$ cat src/rtl/pc_next_unit_if.sv
// Fetch/execute-side signal bundle for pc_next_unit.
// The return-address-stack signals exist only when PCU_RAS_EN is defined.
interface pc_next_unit_if #(
  parameter int ADDR_WIDTH = 32
);
  logic                  i_fetchReady;
  logic                  i_stall;
  logic                  i_step2;
  logic                  i_redirect;
  logic [1:0]            i_redirectOp;
  logic [ADDR_WIDTH-1:0] i_redirectPc;
  logic [ADDR_WIDTH-1:0] i_instIMM;
  logic [ADDR_WIDTH-1:0] i_regData;
  logic [ADDR_WIDTH-1:0] o_pc;
  logic                  o_pcValid;
  logic                  o_flush;
  logic                  o_misaligned;
  logic [ADDR_WIDTH-1:0] o_badAddr;
`ifdef PCU_RAS_EN
  logic                  i_rasPush;
  logic                  i_rasPop;
  logic [ADDR_WIDTH-1:0] o_rasTop;
  logic                  o_rasValid;
`endif

  modport master (
`ifdef PCU_RAS_EN
    output i_rasPush, i_rasPop,
    input  o_rasTop, o_rasValid,
`endif
    output i_fetchReady, i_stall, i_step2, i_redirect, i_redirectOp,
    output i_redirectPc, i_instIMM, i_regData,
    input  o_pc, o_pcValid, o_flush, o_misaligned, o_badAddr
  );

  modport slave (
`ifdef PCU_RAS_EN
    input  i_rasPush, i_rasPop,
    output o_rasTop, o_rasValid,
`endif
    input  i_fetchReady, i_stall, i_step2, i_redirect, i_redirectOp,
    input  i_redirectPc, i_instIMM, i_regData,
    output o_pc, o_pcValid, o_flush, o_misaligned, o_badAddr
  );
endinterface

$ cat src/rtl/pc_next_unit.sv
// Registered fetch-PC generator: sequential advance, execute redirects, misalignment halt.
// Optional return-address stack enabled by defining PCU_RAS_EN.
module pc_next_unit #(
  parameter int                    ADDR_WIDTH   = 32,
  parameter logic [ADDR_WIDTH-1:0] RESET_VECTOR = '0,
  parameter bit                    COMPRESSED   = 1'b0,
  parameter int                    RAS_DEPTH    = 4
) (
  input logic           i_clock,
  input logic           i_reset,
  pc_next_unit_if.slave bus
);

  typedef enum logic [1:0] {ST_BOOT, ST_RUN, ST_FLUSH, ST_HALT} state_t;

  localparam logic [ADDR_WIDTH-1:0] STEP4 = ADDR_WIDTH'(4);
  localparam logic [ADDR_WIDTH-1:0] STEP2 = ADDR_WIDTH'(2);

  state_t                state;
  logic [ADDR_WIDTH-1:0] pc_q;
  logic                  valid_q;
  logic                  flush_q;
  logic                  mis_q;
  logic [ADDR_WIDTH-1:0] bad_q;

  logic [ADDR_WIDTH-1:0] target;
  logic                  target_mis;
  logic [ADDR_WIDTH-1:0] seq_step;

  // NOTE: every signal gets a default at the top of always_comb so no path leaves it unassigned (no latch).
  always_comb begin
    target     = (bus.i_redirectOp[1] ? bus.i_regData : bus.i_redirectPc)
               + (bus.i_redirectOp[0] ? bus.i_instIMM : STEP4);
    target_mis = 1'b0;
    if (bus.i_redirectOp == 2'b11) target[0] = 1'b0;
    if (COMPRESSED) target_mis = (bus.i_redirectOp != 2'b11) && target[0];
    else            target_mis = target[1];
    seq_step = (COMPRESSED && bus.i_step2) ? STEP2 : STEP4;
  end

  // NOTE: sequential state uses non-blocking assignments so all registers update from pre-edge values.
  always_ff @(posedge i_clock or negedge i_reset) begin
    if (!i_reset) begin
      state   <= ST_BOOT;
      pc_q    <= RESET_VECTOR;
      valid_q <= 1'b0;
      flush_q <= 1'b0;
      mis_q   <= 1'b0;
      bad_q   <= '0;
    end else begin
      flush_q <= 1'b0;
      mis_q   <= 1'b0;
      if (state == ST_BOOT) begin
        state   <= ST_RUN;
        valid_q <= 1'b1;
      end else if (bus.i_redirect) begin
        // Redirect outranks stall and fetch, and is the only way out of HALT.
        valid_q <= 1'b0;
        if (target_mis) begin
          mis_q <= 1'b1;
          bad_q <= target;
          state <= ST_HALT;
        end else begin
          pc_q    <= target;
          flush_q <= 1'b1;
          state   <= ST_FLUSH;
        end
      end else if (state == ST_FLUSH) begin
        state   <= ST_RUN;
        valid_q <= 1'b1;
      end else if (state == ST_RUN && valid_q && bus.i_fetchReady && !bus.i_stall) begin
        pc_q <= pc_q + seq_step;
      end
    end
  end

  assign bus.o_pc         = pc_q;
  assign bus.o_pcValid    = valid_q;
  assign bus.o_flush      = flush_q;
  assign bus.o_misaligned = mis_q;
  assign bus.o_badAddr    = bad_q;

`ifdef PCU_RAS_EN
  localparam int PTR_W = (RAS_DEPTH > 1) ? $clog2(RAS_DEPTH) : 1;
  localparam int CNT_W = $clog2(RAS_DEPTH + 1);

  logic [ADDR_WIDTH-1:0] ras_mem [RAS_DEPTH];
  logic [PTR_W-1:0]      ras_top;
  logic [CNT_W-1:0]      ras_count;
  logic                  ras_empty;
  logic                  ras_pop_ok;
  logic                  ras_replace;
  logic [ADDR_WIDTH-1:0] ras_push_val;

  function automatic logic [PTR_W-1:0] ptr_inc(input logic [PTR_W-1:0] p);
    return (p == PTR_W'(RAS_DEPTH - 1)) ? '0 : p + PTR_W'(1);
  endfunction

  function automatic logic [PTR_W-1:0] ptr_dec(input logic [PTR_W-1:0] p);
    return (p == '0) ? PTR_W'(RAS_DEPTH - 1) : p - PTR_W'(1);
  endfunction

  assign ras_empty    = (ras_count == '0);
  assign ras_pop_ok   = bus.i_rasPop && !ras_empty;
  assign ras_replace  = bus.i_rasPush && ras_pop_ok;
  assign ras_push_val = bus.i_redirectPc + STEP4;

  // Circular buffer: a push on a full stack silently overwrites the oldest slot.
  always_ff @(posedge i_clock or negedge i_reset) begin
    if (!i_reset) begin
      ras_top   <= '0;
      ras_count <= '0;
    end else if (ras_replace) begin
      ras_top <= ras_top;
    end else if (bus.i_rasPush) begin
      ras_top <= ptr_inc(ras_top);
      if (ras_count != CNT_W'(RAS_DEPTH)) ras_count <= ras_count + CNT_W'(1);
    end else if (ras_pop_ok) begin
      ras_top   <= ptr_dec(ras_top);
      ras_count <= ras_count - CNT_W'(1);
    end
  end

  // NOTE: the stack storage is not reset; ras_count alone decides which entries are meaningful.
  always_ff @(posedge i_clock) begin
    if (bus.i_rasPush) ras_mem[ras_replace ? ras_top : ptr_inc(ras_top)] <= ras_push_val;
  end

  assign bus.o_rasTop   = ras_mem[ras_top];
  assign bus.o_rasValid = !ras_empty;
`endif

endmodule

$ cat src/flat_wrapper.sv
// flat-port wrapper written by rule: the top's interface ports become plain ports
module pc_next_unit_flat 
#(
  parameter int                    ADDR_WIDTH   = 32,
  parameter logic [ADDR_WIDTH-1:0] RESET_VECTOR = '0,
  parameter bit                    COMPRESSED   = 1'b0,
  parameter int                    RAS_DEPTH    = 4
)
  (i_clock, i_reset, bus_i_fetchReady, bus_i_stall, bus_i_step2, bus_i_redirect, bus_i_redirectOp, bus_i_redirectPc, bus_i_instIMM, bus_i_regData, bus_o_pc, bus_o_pcValid, bus_o_flush, bus_o_misaligned, bus_o_badAddr);
  pc_next_unit_if #(.ADDR_WIDTH(ADDR_WIDTH)) bus_i ();
  input logic i_clock;
  input logic i_reset;
  input wire logic [$bits(bus_i.i_fetchReady)-1:0] bus_i_fetchReady;
  input wire logic [$bits(bus_i.i_stall)-1:0] bus_i_stall;
  input wire logic [$bits(bus_i.i_step2)-1:0] bus_i_step2;
  input wire logic [$bits(bus_i.i_redirect)-1:0] bus_i_redirect;
  input wire logic [$bits(bus_i.i_redirectOp)-1:0] bus_i_redirectOp;
  input wire logic [$bits(bus_i.i_redirectPc)-1:0] bus_i_redirectPc;
  input wire logic [$bits(bus_i.i_instIMM)-1:0] bus_i_instIMM;
  input wire logic [$bits(bus_i.i_regData)-1:0] bus_i_regData;
  output wire logic [$bits(bus_i.o_pc)-1:0] bus_o_pc;
  output wire logic [$bits(bus_i.o_pcValid)-1:0] bus_o_pcValid;
  output wire logic [$bits(bus_i.o_flush)-1:0] bus_o_flush;
  output wire logic [$bits(bus_i.o_misaligned)-1:0] bus_o_misaligned;
  output wire logic [$bits(bus_i.o_badAddr)-1:0] bus_o_badAddr;
  assign bus_i.i_fetchReady = bus_i_fetchReady;
  assign bus_i.i_stall = bus_i_stall;
  assign bus_i.i_step2 = bus_i_step2;
  assign bus_i.i_redirect = bus_i_redirect;
  assign bus_i.i_redirectOp = bus_i_redirectOp;
  assign bus_i.i_redirectPc = bus_i_redirectPc;
  assign bus_i.i_instIMM = bus_i_instIMM;
  assign bus_i.i_regData = bus_i_regData;
  assign bus_o_pc = bus_i.o_pc;
  assign bus_o_pcValid = bus_i.o_pcValid;
  assign bus_o_flush = bus_i.o_flush;
  assign bus_o_misaligned = bus_i.o_misaligned;
  assign bus_o_badAddr = bus_i.o_badAddr;
  pc_next_unit #(.ADDR_WIDTH(ADDR_WIDTH), .RESET_VECTOR(RESET_VECTOR), .COMPRESSED(COMPRESSED), .RAS_DEPTH(RAS_DEPTH)) u_core (.i_clock(i_clock), .i_reset(i_reset), .bus(bus_i));
endmodule
$ cat config.mk
export PLATFORM = asap7
export DESIGN_NAME = pc_next_unit_flat
export DESIGN_NICKNAME = d
export VERILOG_FILES = /design/src/rtl/pc_next_unit_if.sv /design/src/rtl/pc_next_unit.sv /design/src/flat_wrapper.sv
export SDC_FILE = /design/constraint.sdc
export NUM_CORES = 1
export LEC_CHECK = 0
export BUFFER_PORTS_ARGS = -buffer_cell BUFx2_ASAP7_75t_R
export CELL_PAD_IN_SITES_DETAIL_PLACEMENT = 0
export CELL_PAD_IN_SITES_GLOBAL_PLACEMENT = 1
export CORE_ASPECT_RATIO = 0.75
export CORE_UTILIZATION = 47
export CORNER = TC
export CTS_BUF_LIST = BUFx2_ASAP7_75t_R BUFx4_ASAP7_75t_R BUFx8_ASAP7_75t_R
export CTS_CLUSTER_SIZE = 10
export DETAILED_ROUTE_END_ITERATION = 7
export HOLD_SLACK_MARGIN = 2.0
export PLACE_DENSITY = 0.87
export SLEW_MARGIN = 20
export SYNTH_ARGS = -nofsm -noshare
export SYNTH_HDL_FRONTEND = slang
export SYNTH_SLANG_ARGS = --single-unit
$ cat constraint.sdc
# times in ps, capacitances in fF
create_clock -name i_clock -period 1330 [get_ports i_clock]
set_input_delay 199.5 -clock i_clock [delete_from_list [all_inputs] [get_ports i_clock]]
set_output_delay 199.5 -clock i_clock [all_outputs]
set_load 2 [all_outputs]
$ cat asap7_excerpts/config.mk
# From asap7/config.mk (excerpt)
# The design's config.mk overrides what is set with ?=.
export DONT_USE_CELLS          = *x1p*_ASAP7* *xp*_ASAP7*
export DONT_USE_CELLS          += SDF* ICG*
export IO_PLACER_H             ?= M4
export IO_PLACER_V             ?= M5
export PLACE_DENSITY ?= 0.60
export MIN_ROUTING_LAYER       ?= M2
export MIN_CLK_ROUTING_LAYER   ?= M4
export MAX_ROUTING_LAYER       ?= M7
$ cat asap7_excerpts/tech.lef
# From asap7/lef/asap7_tech_1x_201209.lef (excerpt)
LAYER M1
  TYPE ROUTING ;
  DIRECTION VERTICAL ;
  PITCH 0.036 ;
  WIDTH 0.018 ;
END M1
LAYER M2
  TYPE ROUTING ;
  DIRECTION HORIZONTAL ;
  WIDTH 0.018 ;
  PITCH 0.045 0.036 ;
END M2
LAYER M3
  TYPE ROUTING ;
  DIRECTION VERTICAL ;
  PITCH 0.036 ;
  WIDTH 0.018 ;
END M3
LAYER M4
  TYPE ROUTING ;
  DIRECTION HORIZONTAL ;
  PITCH 0.048 ;
  WIDTH 0.024 ;
END M4
LAYER M5
  TYPE ROUTING ;
  DIRECTION VERTICAL ;
  PITCH 0.048 ;
  WIDTH 0.024 ;
END M5
LAYER M6
  TYPE ROUTING ;
  DIRECTION HORIZONTAL ;
  PITCH 0.064 ;
  WIDTH 0.032 ;
END M6
LAYER M7
  TYPE ROUTING ;
  DIRECTION VERTICAL ;
  PITCH 0.064 ;
  WIDTH 0.032 ;
  TYPE ROUTING ;
  DIRECTION VERTICAL ;
END M7
# From asap7/lef/asap7sc7p5t_28_R_1x_220121a.lef (excerpt)
SITE asap7sc7p5t
  CLASS CORE ;
  SIZE 0.054 BY 0.270 ;
END asap7sc7p5t
$ cat asap7_excerpts/setRC.tcl
# From asap7/setRC.tcl (excerpt)
# Resistance in kohm and capacitance in fF, per um of wire. Final timing uses extracted values instead.
set_layer_rc -layer M2 -resistance 4.62311E-02 -capacitance 1.84542E-01
set_layer_rc -layer M3 -resistance 3.63251E-02 -capacitance 1.53955E-01
set_layer_rc -layer M4 -resistance 2.03083E-02 -capacitance 1.89434E-01
set_layer_rc -layer M5 -resistance 1.93005E-02 -capacitance 1.71593E-01
set_layer_rc -layer M6 -resistance 1.18619E-02 -capacitance 1.76146E-01
set_layer_rc -layer M7 -resistance 1.25311E-02 -capacitance 1.47030E-01
set_wire_rc -signal -resistance 3.23151E-02 -capacitance 1.73323E-01
set_wire_rc -clock -resistance 5.13971E-02 -capacitance 1.44549E-01
$ cat asap7_excerpts/cells.lib
/* An excerpt, not the whole library; the values are those that the flow read. Cells: for some kinds
   of gate, the type with the most instances after synthesis of the first run. Some cells of the
   worst setup path after layout of the first run are included. Some of that path's arcs have their
   delay table, with only the index points near the path's slews and loads. Where several tables fit
   an arc's edges, the slowest sets its delay; tables that set no delay on this path are left out.
   The other tables are samples, cut to their first index points. All files have the units and
   conditions of the first. Everything else is left out. */
/* asap7/lib/NLDM/asap7sc7p5t_AO_RVT_TT_nldm_211120.lib.gz */
library (asap7sc7p5t_AO_RVT_TT_nldm_211120) {
  delay_model : table_lookup;
  capacitive_load_unit (1,ff);
  leakage_power_unit : "1pW";
  time_unit : "1ps";
  voltage_unit : "1V";
  nom_temperature : 25;
  nom_voltage : 0.7;
  operating_conditions (PVT_0P7V_25C) {
    process : 1;
    temperature : 25;
    voltage : 0.7;
  }
  cell (AO21x1_ASAP7_75t_R) {
    area : 0.08748;
    leakage_power () {
      value : 121.333;
    }
    pin (Y) {
      direction : output;
      function : "(A1 * A2) + (B)";
      max_capacitance : 46.08;
    }
    pin (A1) {
      direction : input;
      capacitance : 0.556025;
      rise_capacitance : 0.556025;
      fall_capacitance : 0.547479;
    }
    pin (A2) {
      direction : input;
      capacitance : 0.57002;
      rise_capacitance : 0.57002;
      fall_capacitance : 0.56961;
    }
    pin (B) {
      direction : input;
      capacitance : 0.570737;
      rise_capacitance : 0.56451;
      fall_capacitance : 0.570737;
    }
  }
}
/* asap7/lib/NLDM/asap7sc7p5t_INVBUF_RVT_TT_nldm_220122.lib.gz */
library (asap7sc7p5t_INVBUF_RVT_TT_nldm_211120) {
  lu_table_template (delay_template_7x7_x1) {
    variable_1 : input_net_transition;
    variable_2 : total_output_net_capacitance;
  }
  cell (BUFx6f_ASAP7_75t_R) {
    area : 0.1458;
    pin (Y) {
      direction : output;
      function : "A";
      max_capacitance : 184.32;
      timing () {
        related_pin : "A";
        timing_sense : positive_unate;
        timing_type : combinational;
        cell_fall (delay_template_7x7_x1) {
          index_1 ("40, 80, 160");
          index_2 ("2.88, 5.76, 11.52");
          values ( \
            "27.2737, 29.6023, 33.501", \
            "35.5785, 38.1133, 42.1747", \
            "46.8189, 49.6562, 54.0969" \
          );
        }
      }
    }
    pin (A) {
      direction : input;
      capacitance : 1.20287;
      rise_capacitance : 1.20169;
      fall_capacitance : 1.20287;
    }
  }
  cell (INVx1_ASAP7_75t_R) {
    area : 0.04374;
    leakage_power () {
      value : 51.1588;
    }
    pin (Y) {
      direction : output;
      function : "!A";
      max_capacitance : 46.08;
      timing () {
        related_pin : "A";
        timing_sense : negative_unate;
        timing_type : combinational;
        cell_rise (delay_template_7x7_x1) {
          index_1 ("10, 20");
          index_2 ("1.44, 2.88");
          values ( \
            "11.6159, 17.3129", \
            "15.2686, 21.1646" \
          );
        }
      }
    }
    pin (A) {
      direction : input;
      capacitance : 0.619928;
      rise_capacitance : 0.619928;
      fall_capacitance : 0.619647;
    }
  }
}
/* asap7/lib/NLDM/asap7sc7p5t_OA_RVT_TT_nldm_211120.lib.gz */
library (asap7sc7p5t_OA_RVT_TT_nldm_211120) {
  lu_table_template (delay_template_7x7_x1) {
    variable_1 : input_net_transition;
    variable_2 : total_output_net_capacitance;
  }
  cell (OA21x2_ASAP7_75t_R) {
    area : 0.10206;
    pin (Y) {
      direction : output;
      function : "(A1 * B) + (A2 * B)";
      max_capacitance : 92.16;
      timing () {
        related_pin : "B";
        timing_sense : positive_unate;
        timing_type : combinational;
        when : "(A1 * !A2)";
        cell_rise (delay_template_7x7_x1) {
          index_1 ("20, 40, 80");
          index_2 ("1.44, 2.88");
          values ( \
            "25.2324, 28.9025", \
            "29.2952, 33.0099", \
            "35.3927, 39.2085" \
          );
        }
      }
    }
    pin (A1) {
      direction : input;
      capacitance : 0.554684;
      rise_capacitance : 0.547145;
      fall_capacitance : 0.554684;
    }
    pin (A2) {
      direction : input;
      capacitance : 0.584891;
      rise_capacitance : 0.583924;
      fall_capacitance : 0.584891;
    }
    pin (B) {
      direction : input;
      capacitance : 0.572654;
      rise_capacitance : 0.572654;
      fall_capacitance : 0.565111;
    }
  }
}
/* asap7/lib/NLDM/asap7sc7p5t_SEQ_RVT_TT_nldm_220123.lib */
library (asap7sc7p5t_SEQ_RVT_TT_nldm_220123) {
  power_lut_template (passive_power_template_7x1) {
    variable_1 : input_transition_time;
  }
  cell (DFFASRHQNx1_ASAP7_75t_R) {
    area : 0.37908;
    leakage_power () {
      value : 288.555;
    }
    pin (QN) {
      direction : output;
      function : "IQN";
      max_capacitance : 46.08;
    }
    pin (CLK) {
      direction : input;
      capacitance : 0.462899;
      rise_capacitance : 0.462899;
      fall_capacitance : 0.461096;
      internal_power () {
        when : "(!D * !RESETN * !SETN * !QN)";
        rise_power (passive_power_template_7x1) {
          index_1 ("5, 10, 20");
          values ( \
            "0.267014, 0.264108, 0.259228" \
          );
        }
      }
    }
    pin (D) {
      direction : input;
      capacitance : 0.561679;
      rise_capacitance : 0.561679;
      fall_capacitance : 0.558755;
    }
    pin (RESETN) {
      direction : input;
      capacitance : 0.73979;
      rise_capacitance : 0.73979;
      fall_capacitance : 0.737324;
    }
    pin (SETN) {
      direction : input;
      capacitance : 1.07945;
      rise_capacitance : 1.07724;
      fall_capacitance : 1.07945;
    }
    ff (IQN,IQNN) {
      clear : "!SETN";
      clocked_on : "CLK";
      next_state : "!D";
      preset : "!RESETN";
    }
  }
}
/* asap7/lib/NLDM/asap7sc7p5t_SIMPLE_RVT_TT_nldm_211120.lib.gz */
library (asap7sc7p5t_SIMPLE_RVT_TT_nldm_211120) {
  lu_table_template (delay_template_7x7_x1) {
    variable_1 : input_net_transition;
    variable_2 : total_output_net_capacitance;
  }
  cell (AND2x2_ASAP7_75t_R) {
    area : 0.08748;
    leakage_power () {
      value : 149.786;
    }
    pin (Y) {
      direction : output;
      function : "(A * B)";
      max_capacitance : 92.16;
    }
    pin (A) {
      direction : input;
      capacitance : 0.483326;
      rise_capacitance : 0.483326;
      fall_capacitance : 0.470103;
    }
    pin (B) {
      direction : input;
      capacitance : 0.526322;
      rise_capacitance : 0.526025;
      fall_capacitance : 0.526322;
    }
  }
  cell (AND3x1_ASAP7_75t_R) {
    area : 0.08748;
    pin (Y) {
      direction : output;
      function : "(A * B * C)";
      max_capacitance : 46.08;
      timing () {
        related_pin : "C";
        timing_sense : positive_unate;
        timing_type : combinational;
        cell_fall (delay_template_7x7_x1) {
          index_1 ("20, 40");
          index_2 ("0.72, 1.44");
          values ( \
            "20.4921, 23.1757", \
            "25.9776, 28.7748" \
          );
        }
      }
    }
    pin (A) {
      direction : input;
      capacitance : 0.589755;
      rise_capacitance : 0.589102;
      fall_capacitance : 0.589755;
    }
    pin (B) {
      direction : input;
      capacitance : 0.553015;
      rise_capacitance : 0.553015;
      fall_capacitance : 0.541101;
    }
    pin (C) {
      direction : input;
      capacitance : 0.55229;
      rise_capacitance : 0.55229;
      fall_capacitance : 0.539277;
    }
  }
  cell (NAND2x1_ASAP7_75t_R) {
    area : 0.08748;
    pin (Y) {
      direction : output;
      function : "(!A) + (!B)";
      max_capacitance : 46.08;
      timing () {
        related_pin : "A";
        timing_sense : negative_unate;
        timing_type : combinational;
        cell_rise (delay_template_7x7_x1) {
          index_1 ("40, 80, 160");
          index_2 ("0.72, 1.44, 2.88, 5.76, 11.52, 23.04, 46.08");
          values ( \
            "21.3315, 25.3203, 32.1452, 43.7216, 66.2966, 111.945, 202.613", \
            "29.1912, 34.8475, 43.9521, 58.3469, 81.6269, 126.7, 217.199", \
            "40.4332, 48.1528, 60.5689, 80.4883, 110.823, 157.212, 247.532" \
          );
        }
      }
    }
    pin (A) {
      direction : input;
      capacitance : 0.990183;
      rise_capacitance : 0.990183;
      fall_capacitance : 0.953971;
    }
    pin (B) {
      direction : input;
      capacitance : 0.990331;
      rise_capacitance : 0.988843;
      fall_capacitance : 0.990331;
    }
  }
}
Cells and area after synthesis of the first run, for the excerpt's cell types
{"cell_type": "AO21x1", "count": 129, "area_um2": 11.285}
{"cell_type": "AND2x2", "count": 120, "area_um2": 10.498}
{"cell_type": "INVx1", "count": 87, "area_um2": 3.805}
{"cell_type": "DFFASRHQNx1", "count": 68, "area_um2": 25.777}
{"cell_type": "NAND2x1", "count": 30, "area_um2": 2.624}
{"cell_type": "OA21x2", "count": 28, "area_um2": 2.858}
{"cell_type": "AND3x1", "count": 28, "area_um2": 2.449}
{"cell_type": "types not in the excerpt (30)", "count": 288, "area_um2": 34.657}
{"cell_type": "all cells", "count": 778, "area_um2": 93.954}

Slew, load and delay along the final worst setup path of the first run
Extracted parasitics: loads include the wires, and delays are computed at the effective capacitance, not at the whole load.
{"block": "layout_launch", "path_kind": "input -> register", "input_arrival_ps": 199.5}
{"cell_type": "BUFx2", "arc": "A to Y", "edges": "rise to rise", "wire_delay_in_ps": 0.0, "in_slew_ps": 0.1, "fanout": 33, "load_cap_fF": 20.22, "arc_delay_ps": 52.2, "t_out_ps": 251.8}
{"cell_type": "INVx1", "arc": "A to Y", "edges": "rise to fall", "wire_delay_in_ps": 1.5, "in_slew_ps": 98.0, "fanout": 4, "load_cap_fF": 3.69, "arc_delay_ps": 39.8, "t_out_ps": 293.1}
{"cell_type": "BUFx6f", "arc": "A to Y", "edges": "fall to fall", "wire_delay_in_ps": 0.3, "in_slew_ps": 47.9, "fanout": 15, "load_cap_fF": 11.47, "arc_delay_ps": 33.8, "t_out_ps": 327.1}
{"cell_type": "AO21x1", "arc": "A1 to Y", "edges": "fall to fall", "wire_delay_in_ps": 2.5, "in_slew_ps": 21.9, "fanout": 4, "load_cap_fF": 3.21, "arc_delay_ps": 34.2, "t_out_ps": 363.9}
{"cell_type": "AND3x1", "arc": "C to Y", "edges": "fall to fall", "wire_delay_in_ps": 0.3, "in_slew_ps": 27.0, "fanout": 1, "load_cap_fF": 0.67, "arc_delay_ps": 22.2, "t_out_ps": 386.3}
{"cell_type": "INVx1", "arc": "A to Y", "edges": "fall to rise", "wire_delay_in_ps": 0.0, "in_slew_ps": 11.3, "fanout": 1, "load_cap_fF": 1.54, "arc_delay_ps": 12.4, "t_out_ps": 398.8}
{"cell_type": "FAx1", "arc": "CI to SN", "edges": "rise to fall", "wire_delay_in_ps": 0.1, "in_slew_ps": 16.8, "fanout": 3, "load_cap_fF": 5.01, "arc_delay_ps": 115.4, "t_out_ps": 514.3}
{"cell_type": "NAND2x1", "arc": "A to Y", "edges": "fall to rise", "wire_delay_in_ps": 2.0, "in_slew_ps": 150.6, "fanout": 30, "load_cap_fF": 22.29, "arc_delay_ps": 146.4, "t_out_ps": 662.7}
{"cell_type": "INVx1", "arc": "A to Y", "edges": "rise to fall", "wire_delay_in_ps": 8.1, "in_slew_ps": 230.4, "fanout": 15, "load_cap_fF": 11.57, "arc_delay_ps": 105.8, "t_out_ps": 776.6}
{"cell_type": "BUFx3", "arc": "A to Y", "edges": "fall to fall", "wire_delay_in_ps": 0.2, "in_slew_ps": 128.9, "fanout": 21, "load_cap_fF": 16.05, "arc_delay_ps": 59.3, "t_out_ps": 836.1}
{"cell_type": "NAND2x1", "arc": "A to Y", "edges": "fall to rise", "wire_delay_in_ps": 7.7, "in_slew_ps": 53.2, "fanout": 1, "load_cap_fF": 0.66, "arc_delay_ps": 23.5, "t_out_ps": 867.4}
{"cell_type": "OA21x2", "arc": "B to Y", "edges": "rise to rise", "wire_delay_in_ps": 0.0, "in_slew_ps": 22.8, "fanout": 1, "load_cap_fF": 0.62, "arc_delay_ps": 23.7, "t_out_ps": 891.1}
{"block": "layout_path_end", "arrival_ps": 891.2, "t_required_ps": 1373.6, "path_slack_ps": 482.4}

==> results of run 1 <==
[kinds of logic (layout without fill, tap and decap cells)]
family          Yosys count  in the layout
compound gates          253            253
xor+xnor                 61             61
fa+ha+maj                10             10
buf+inv                 121            278
flops                    68             68
other cells               2             69
simple gates            263            263
[how the worst max path moves through the flow]
stage / from / end / slack [ps] / cells after the start
2_1_floorplan: bus_i_redirectOp[0] / u_core.bus.o_pc[28]$_DFFE_PN0P_ / 671 / 15
3_3_place_gp: bus_i_redirectOp[1] / u_core.bus.o_badAddr[0]$_DFFE_PN0P_ / 370 / 11
3_5_place_dp: bus_i_redirectOp[1] / u_core.bus.o_badAddr[0]$_DFFE_PN0P_ / 370 / 11
4_1_cts: bus_i_redirectOp[1] / u_core.bus.o_badAddr[0]$_DFFE_PN0P_ / 435 / 11
5_1_grt: bus_i_redirectOp[1] / u_core.bus.o_badAddr[3]$_DFFE_PN0P_ / 462 / 12
6_report: bus_i_redirectOp[1] / u_core.bus.o_badAddr[0]$_DFFE_PN0P_ / 482 / 12
[layer usage]
layer / vias up / wire length (um) / track usage [%] / share of wire (%)
M5: 2 / 59 / 2.17 / 2.7
M3: 504 / 898 / 16.9 / 41
M1: 3049 / - / - / -
M6: 0 / 0 / 0 / 0
M7: - / 0 / 0 / 0
M2: 4227 / 962 / 26.7 / 44
M4: 78 / 271 / 3.71 / 12
[final cells by class]
type / instances / area (um^2) / share of cell area, %
Tie cell: 69 / 3.02 / 2.70
Tap cell: 90 / 2.62 / 2.35
Inverter: 87 / 3.81 / 3.41
Clock inverter: 1 / 0.0583 / 0.0522
Clock buffer: 15 / 1.66 / 1.49
Timing Repair Buffer: 175 / 13.0 / 11.6
Multi-Input combinational cell: 587 / 61.8 / 55.3
Sequential cell: 68 / 25.8 / 23.1
[per-stage QoR]
step	instances	power (mW)	hold slack, ps	worst slack, ps
floorplan	845	0.223	54.8	671
global placement	1074	0.268	61.5	370
detailed placement	1074	0.270	62.7	370
CTS	1090	0.311	62.3	435
global route	1092	0.322	63.9	462
finish	1092	0.310	60.4	482
[cell usage after synthesis, drive strengths merged]
| library cell | number | share of area [%] |
|---|---|---|
| AOI22 | 12 | 1.9 |
| TIEHI | 1 | 0.047 |
| NOR2 | 23 | 2.2 |
| AO31 | 3 | 0.74 |
| OA21 | 28 | 3.0 |
| AND4 | 10 | 1.1 |
| AO211 | 2 | 0.50 |
| BUF | 34 | 2.6 |
| OR5 | 2 | 0.25 |
| TIELO | 1 | 0.047 |
| AO21 | 129 | 12 |
| OR2 | 19 | 1.8 |
| OA22 | 1 | 0.16 |
| AO221 | 8 | 1.2 |
| XOR2 | 25 | 4.3 |
| OA222 | 1 | 0.19 |
| AO22 | 12 | 1.7 |
| AND2 | 120 | 11 |
| XNOR2 | 36 | 6.1 |
| FA | 1 | 0.22 |
| INV | 87 | 4.1 |
| NAND2 | 30 | 2.8 |
| OA211 | 24 | 3.0 |
| AO32 | 14 | 1.7 |
| OAI21 | 9 | 1.1 |
| AOI21 | 6 | 0.74 |
| DFFASRHQN | 68 | 27 |
| OR3 | 16 | 1.5 |
| AND5 | 2 | 0.25 |
| MAJ | 9 | 1.3 |
| OAI22 | 1 | 0.16 |
| AOI221 | 1 | 0.22 |
| AOI211 | 2 | 0.37 |
| OR4 | 11 | 1.2 |
| NAND3 | 2 | 0.34 |
| AND3 | 28 | 2.6 |
[registers in the layout, indices dropped and copies added (netlist names)]
signal,cells
u_core.bus.o_misaligned,1
u_core.state,2
u_core.bus.o_flush,1
u_core.bus.o_pc,31
u_core.bus.o_badAddr,32
u_core.bus.o_pcValid,1
[report_power, final]
part	leakage [nW]	internal, mW	switching (mW)	total [mW]
registers	11.9	0.0886	0.0166	0.105
clock network	2.05	0.0220	0.0203	0.0423
logic	68.4	0.0813	0.0813	0.163
total	82.4	0.192	0.118	0.310
[worst reg2reg max path: stages, from the launching register on]
cell,delay [ps]
DFFASRHQNx1,81
OR4x1,65
OR5x1,70
OR4x1,56
OR4x1,52
OR3x1,44
NOR2x2,22
AND5x1,44
AO21x1,20
AO31x2,25
==> qor.csv, run 1 <==
stage,metric,value,unit
worst_setup_path,max_stage_delay,146,ps
timing,tightest_slew,231,ps
place,portBuffers,168,
cells_and_area,final_area,112,um^2
global_route,grt_pass1_vias,6948,
pwr,power.leakage,82.4,nW
synthesis,syn-cell-area,94.0,um^2
timing,fmax,1180,MHz
global_route,grt.total_usage,10.1,%
timing,setup_violations,0,
route,antenna_left,0,
cells_and_area,n_antenna_cell,0,
worst_setup_path,path_common_cell,INVx1,
route,drc,0,
pwr,power.density,2780,nW/um^2
synthesis,syn_area_per_cell,0.121,um^2
worst_setup_path,startpoint_type,input pin,
worst_setup_path,arrival,891,ps
cts,cts_sinks,68,
timing,finalHoldViolations,0,
outcome,status,"complete, no violations",
worst_setup_path,r2r-end,u_core.bus.o_pc[31]$_DFFE_PN0P_,
worst_setup_path,r2r_cells,9,
synthesis,ys_ff_latch,68,
hold_path,min_path_cells,1,
floorplan,dieArea,261,um^2
cts,root_buffer,BUFx4,
worst_setup_path,r2r_slack,835,ps
cts,worst_setup_hold_path_clk_slew,20,ps
hold_path,hold_path.startpoint,u_core.bus.o_badAddr[19]$_DFFE_PN0P_,
route,wl_per_cell,2.01,um
pwr,ir_drop,1380,uV
route,dr.first_iter.drc_count,235,
cts,cts-buffers-inserted,9,
cells_and_area,utilization,56.6,%
timing,finalMaxSlewViolations,0,
floorplan,die_y,14.2,um
cts,cts_tree,done,
floorplan,start_util,47.6,%
cts,post-cts-setup-buffers,0,
synthesis,synth_comb_area_leader,compound AO/OA/AOI/OAI gates,
place,place_hpwl,1760,um
timing,period_share,63.7,%
synthesis,synth_compound_area_share,28.7,%
route,post_drt_via_cell_ratio,7.20,
synthesis,yosysWarnings,1,
floorplan,die_x,18.3,um
hold_path,min_to,u_core.bus.o_badAddr[19]$_DFFE_PN0P_,
timing,relSlewSlack,27.9,%
cells_and_area,layout_commonest_cell,BUFx2,
worst_setup_path,critPathSlowestCell,NAND2x1,
cts,cts_hold_buf,0,
synthesis,ys_seq_area_share,27.4,%
route,first_pass_iters,4,
worst_setup_path,cp_num_buf_inv,6,
timing,fin_setup_tns,0,ps
global_route,grt_max_degree,69,
cells_and_area,area_delta_synth_final,18.9,%
cts,cts.htree.levels,3,
synthesis,synth_fa_ha_area_share,1.47,%
worst_setup_path,crit_type,in2reg,
global_route,grt-ovfl-total,0,
cells_and_area,num-nets-final,1102,
route,routed_wl,2190,um
cells_and_area,drive_above_1_share,45.9,%
worst_setup_path,crit_fanout,33,
route,vias,7860,
synthesis,syn_inst,778,
cells_and_area,layout_common_cells,"171 x BUFx2, 129 x AO21x1, 120 x AND2x2, 87 x INVx1",
worst_setup_path,r2r-start,u_core.bus.o_pc[2]$_DFFE_PN0P_,
worst_setup_path,critPathCaptureType,flip-flop,
timing,rsz0062_at_grt,false,
timing,fin_skew,3.62,ps
worst_setup_path,crit_family,buffers and inverters,
place,globalplace.congestion,0.569,
flow_run,maxCapViolations,0,
global_route,grt_pass1_wl,3430,um
floorplan,core,197,um^2
synthesis,synthSimpleGateAreaFrac,25.2,%
synthesis,ys_types,37,
place,place_area,110,um^2
cts,cts.path.max_buffers,2,
cells_and_area,nFillCells,1194,
synthesis,synth-xor-area-share,10.4,%
worst_setup_path,cp_data_required_time,1374,ps
floorplan,ioPinCount,171,
cts,clock_latency,62,ps
timing,min_period,848,ps
floorplan,rows,45,
hold_path,hp-class,reg2reg,
worst_setup_path,crit_chain,BUFx2 -> INVx1 -> BUFx6f -> AO21x1 -> AND3x1 -> INVx1 -> FAx1 -> NAND2x1 -> INVx1 -> BUFx3 -> NAND2x1 -> OA21x2,
cts,cts_resized,0,
Note: power is estimated with default switching activity, not from simulation.
==> inputs of run 2 (changes only) <==
--- a/config.mk
+++ b/config.mk
@@ -5,17 +5,18 @@
 export SDC_FILE = /design/constraint.sdc
 export NUM_CORES = 1
 export LEC_CHECK = 0
+export ABC_AREA = 1
 export BUFFER_PORTS_ARGS = -buffer_cell BUFx2_ASAP7_75t_R
 export CELL_PAD_IN_SITES_DETAIL_PLACEMENT = 0
 export CELL_PAD_IN_SITES_GLOBAL_PLACEMENT = 1
 export CORE_ASPECT_RATIO = 0.75
-export CORE_UTILIZATION = 47
+export CORE_UTILIZATION = 41
 export CORNER = TC
 export CTS_BUF_LIST = BUFx2_ASAP7_75t_R BUFx4_ASAP7_75t_R BUFx8_ASAP7_75t_R
 export CTS_CLUSTER_SIZE = 10
 export DETAILED_ROUTE_END_ITERATION = 7
 export HOLD_SLACK_MARGIN = 2.0
-export PLACE_DENSITY = 0.87
+export PLACE_DENSITY = 0.78
 export SLEW_MARGIN = 20
 export SYNTH_ARGS = -nofsm -noshare
 export SYNTH_HDL_FRONTEND = slang
==> constraint.sdc (replaced) <==
# times in ps, capacitances in fF
create_clock -name i_clock -period 680 [get_ports i_clock]
set_input_delay 102 -clock i_clock [delete_from_list [all_inputs] [get_ports i_clock]]
set_output_delay 102 -clock i_clock [all_outputs]
set_load 2 [all_outputs]
==> qor.csv, run 2 <==
stage,metric,value,unit,change
place,pre_cts_ws,124,ps,was 370 ps
worst_setup_path,arrival,549,ps,was 891 ps
timing,finalHoldViolations,0,,unchanged
route,post_drt_via_cell_ratio,6.62,,was 7.20
timing,setup_violations,0,,unchanged
cts,cts_sinks,68,,unchanged
pwr,power.density,4270,nW/um^2,was 2780 nW/um^2
floorplan,dieArea,415,um^2,was 261 um^2
cells_and_area,final_area,154,um^2,was 112 um^2
cells_and_area,nFillCells,1891,,was 1194
floorplan,ioPinCount,171,,unchanged
cells_and_area,layout_commonest_cell,INVx1,,was BUFx2
worst_setup_path,cp_data_required_time,723,ps,was 1374 ps
synthesis,synth_most_common_cell,INVx1,,was AO21x1
timing,rsz0062_at_grt,false,,unchanged
cells_and_area,area_delta_synth_final,11.4,%,was 18.9%
timing,period_share,74.5,%,
hold_path,hp-class,in2async,,was reg2reg
timing,relSlewSlack,22.2,%,was 27.9%
cts,cts_tree,done,,unchanged
global_route,grt_max_degree,91,,was 69
timing,finalMaxSlewViolations,0,,unchanged
place,globalplace.congestion,0.589,,was 0.569
global_route,grt_pass1_wl,4980,um,was 3430 um
route,antenna_left,0,,unchanged
synthesis,syn-cell-area,138,um^2,was 94.0 um^2
cells_and_area,layout_common_cells,"235 x INVx1, 187 x OAI21x1, 182 x NAND2x1, 179 x NOR2x1, 168 x BUFx2",,"was 171 x BUFx2, 129 x AO21x1, 120 x AND2x2, 87 x INVx1"
worst_setup_path,critPathCaptureType,flip-flop,,unchanged
floorplan,die_y,17.9,um,was 14.2 um
flow_run,maxCapViolations,0,,unchanged
cts,cts.path.max_buffers,2,,unchanged
timing,hold_ws,43.2,ps,was 60.4 ps
floorplan,rows,58,,was 45
place,place_area,153,um^2,was 110 um^2
synthesis,synth_ff_type,DFFASRHQNx1,,unchanged
global_route,grt-ovfl-total,0,,unchanged
cts,cts_hold_buf,0,,unchanged
cts,cts_resized,0,,unchanged
floorplan,core,331,um^2,was 197 um^2
cells_and_area,largest_reg_flops,32,,unchanged
timing,min_period,506,ps,
worst_setup_path,crit_type,in2reg,,unchanged
timing,fin_setup_tns,0,ps,unchanged
pwr,power,0.657,mW,was 0.310 mW
synthesis,syn_inst,1262,,was 778
route,wl_per_cell,1.97,um,was 2.01 um
synthesis,synth.largest_area_cell,DFFASRHQNx1,,unchanged
synthesis,ys_ff_latch,68,,unchanged
cells_and_area,layout.cells.non_filler,1597,,was 1092
timing,fin_skew,4.60,ps,was 3.62 ps
cts,cts.htree.levels,3,,unchanged
synthesis,synth_top_area_share,18.7,%,was 27.4%
synthesis,syn_area_per_cell,0.109,um^2,was 0.121 um^2
global_route,grt.total_usage,9.31,%,was 10.1%
place,dpl.cell_count,1583,,was 1074
pwr,ir_drop,2120,uV,was 1380 uV
outcome,status,"complete, no violations",,unchanged
synthesis,ys_seq_area_share,18.7,%,was 27.4%
worst_setup_path,crit_fanout,90,,was 33
route,dr.first_iter.drc_count,106,,was 235
floorplan,die_x,23.2,um,was 18.3 um
synthesis,synth_common_cells,"236 x INVx1, 187 x OAI21x1, 182 x NAND2x1",,"was 129 x AO21x1, 120 x AND2x2, 87 x INVx1"
synthesis,ys_types,38,,was 37
cells_and_area,utilization,46.4,%,was 56.6%
timing,tightest_slew,249,ps,was 231 ps
route,routed_wl,3150,um,was 2190 um
synthesis,async_flop_share,100,%,unchanged
place,place_hpwl,2720,um,was 1760 um
worst_setup_path,startpoint_type,input pin,,unchanged
route,first_pass_iters,2,,was 4
cts,root_buffer,BUFx4,,unchanged
pwr,power.leakage,106,nW,was 82.4 nW
global_route,grt_pass1_vias,9752,,was 6948
cells_and_area,drive_above_1_share,24.4,%,was 45.9%
synthesis,synthTopCellsByArea,"DFFASRHQNx1 19%, OAI21x1 16%, NAND2x1 12%",,"was DFFASRHQNx1 27%, AO21x1 12%, AND2x2 11%"
synthesis,yosysWarnings,1,,unchanged
place,portBuffers,168,,unchanged
route,vias,10600,,was 7860
cells_and_area,n_antenna_cell,0,,unchanged
cts,post-cts-setup-buffers,0,,unchanged
timing,fmax,1970,MHz,
cells_and_area,num-nets-final,1583,,was 1102
cts,cts-buffers-inserted,9,,unchanged
timing,fin_ws,174,ps,was 482 ps
floorplan,start_util,41.7,%,was 47.6%
cts,clock_latency,64,ps,was 62 ps
cts,worst_setup_hold_path_clk_slew,21,ps,was 20 ps
route,drc,0,,unchanged
-- run 2: changes by cell type after synthesis, moves of 36 or more --
cell,delta
NOR2x1,+157
AND2x2,-69
AO21x1,-83
AOI21x1,+101
OAI21x1,+178
XNOR2x2,-36
INVx1,+149
NAND2x1,+152
-- run 2: cell families after synthesis --
kind of cell | Yosys count | share of synthesized area (%)
and+or+nand+nor | 520 | 36.8
AOI/OAI and AO/OA | 353 | 28.9
buffers and inverters | 284 | 11.6
DFF | 68 | 18.7
xor gates and xnor gates | 32 | 3.72
adders and majority gates | 3 | 0.338
other | 2 | 0.0633
-- run 2: layout make-up --
cell class                 count  area [um^2]  area share (%)
tie                           69         3.02            1.96
timing repair buffer         174         13.0            8.42
clock inverter                 3        0.175           0.114
multi-input combinational    908         96.3            62.6
clock buffer                  11         1.17           0.758
inverter                     248         11.1            7.21
tap                          116         3.38            2.20
sequential                    68         25.8            16.8
-- run 2: power breakdown --
group,switching [mW],total (mW),internal [mW]
Sequential,0.0287,0.193,0.164
Combinational,0.238,0.392,0.154
Clock,0.0412,0.0724,0.0312
-- run 2: path summary, 6_finish.rpt --
path,from,end,slack [ps],cells after the start
max,bus_i_redirectOp[1],u_core.bus.o_pc[30]$_DFFE_PN0P_,174,14
min,i_reset,u_core.bus.o_badAddr[24]$_DFFE_PN0P_,43,1
max reg2reg,u_core.bus.o_pc[4]$_DFFE_PN0P_,u_core.bus.o_pc[29]$_DFFE_PN0P_,277,8
min reg2reg,u_core.bus.o_badAddr[27]$_DFFE_PN0P_,u_core.bus.o_badAddr[27]$_DFFE_PN0P_,56,1
max in group asynchronous,i_reset,u_core.bus.o_badAddr[8]$_DFFE_PN0P_,502,2
min in group i_clock,u_core.bus.o_badAddr[27]$_DFFE_PN0P_,u_core.bus.o_badAddr[27]$_DFFE_PN0P_,56,1
-- run 2: layer usage --
layer	track usage [%]	routed length [um]	vias to the layer above
M1	-	-	4269
M2	22.8	1340	5740
M3	18.0	1480	439
M4	2.74	237	119
M5	1.84	97	0
M6	0	0	0
M7	0	0	-
-- run 2: worst max-delay path, stage by stage --
cell     delay [ps]
BUFx3            25
BUFx10           43
AND2x2           65
OAI21x1          33
NAND2x2          32
NOR2x2           25
NAND2x1          21
NOR2x1           21
NAND2x1          16
INVx1            16
OAI21x1          15
NAND3x1          23
AOI21x1          15
OAI21x1          17
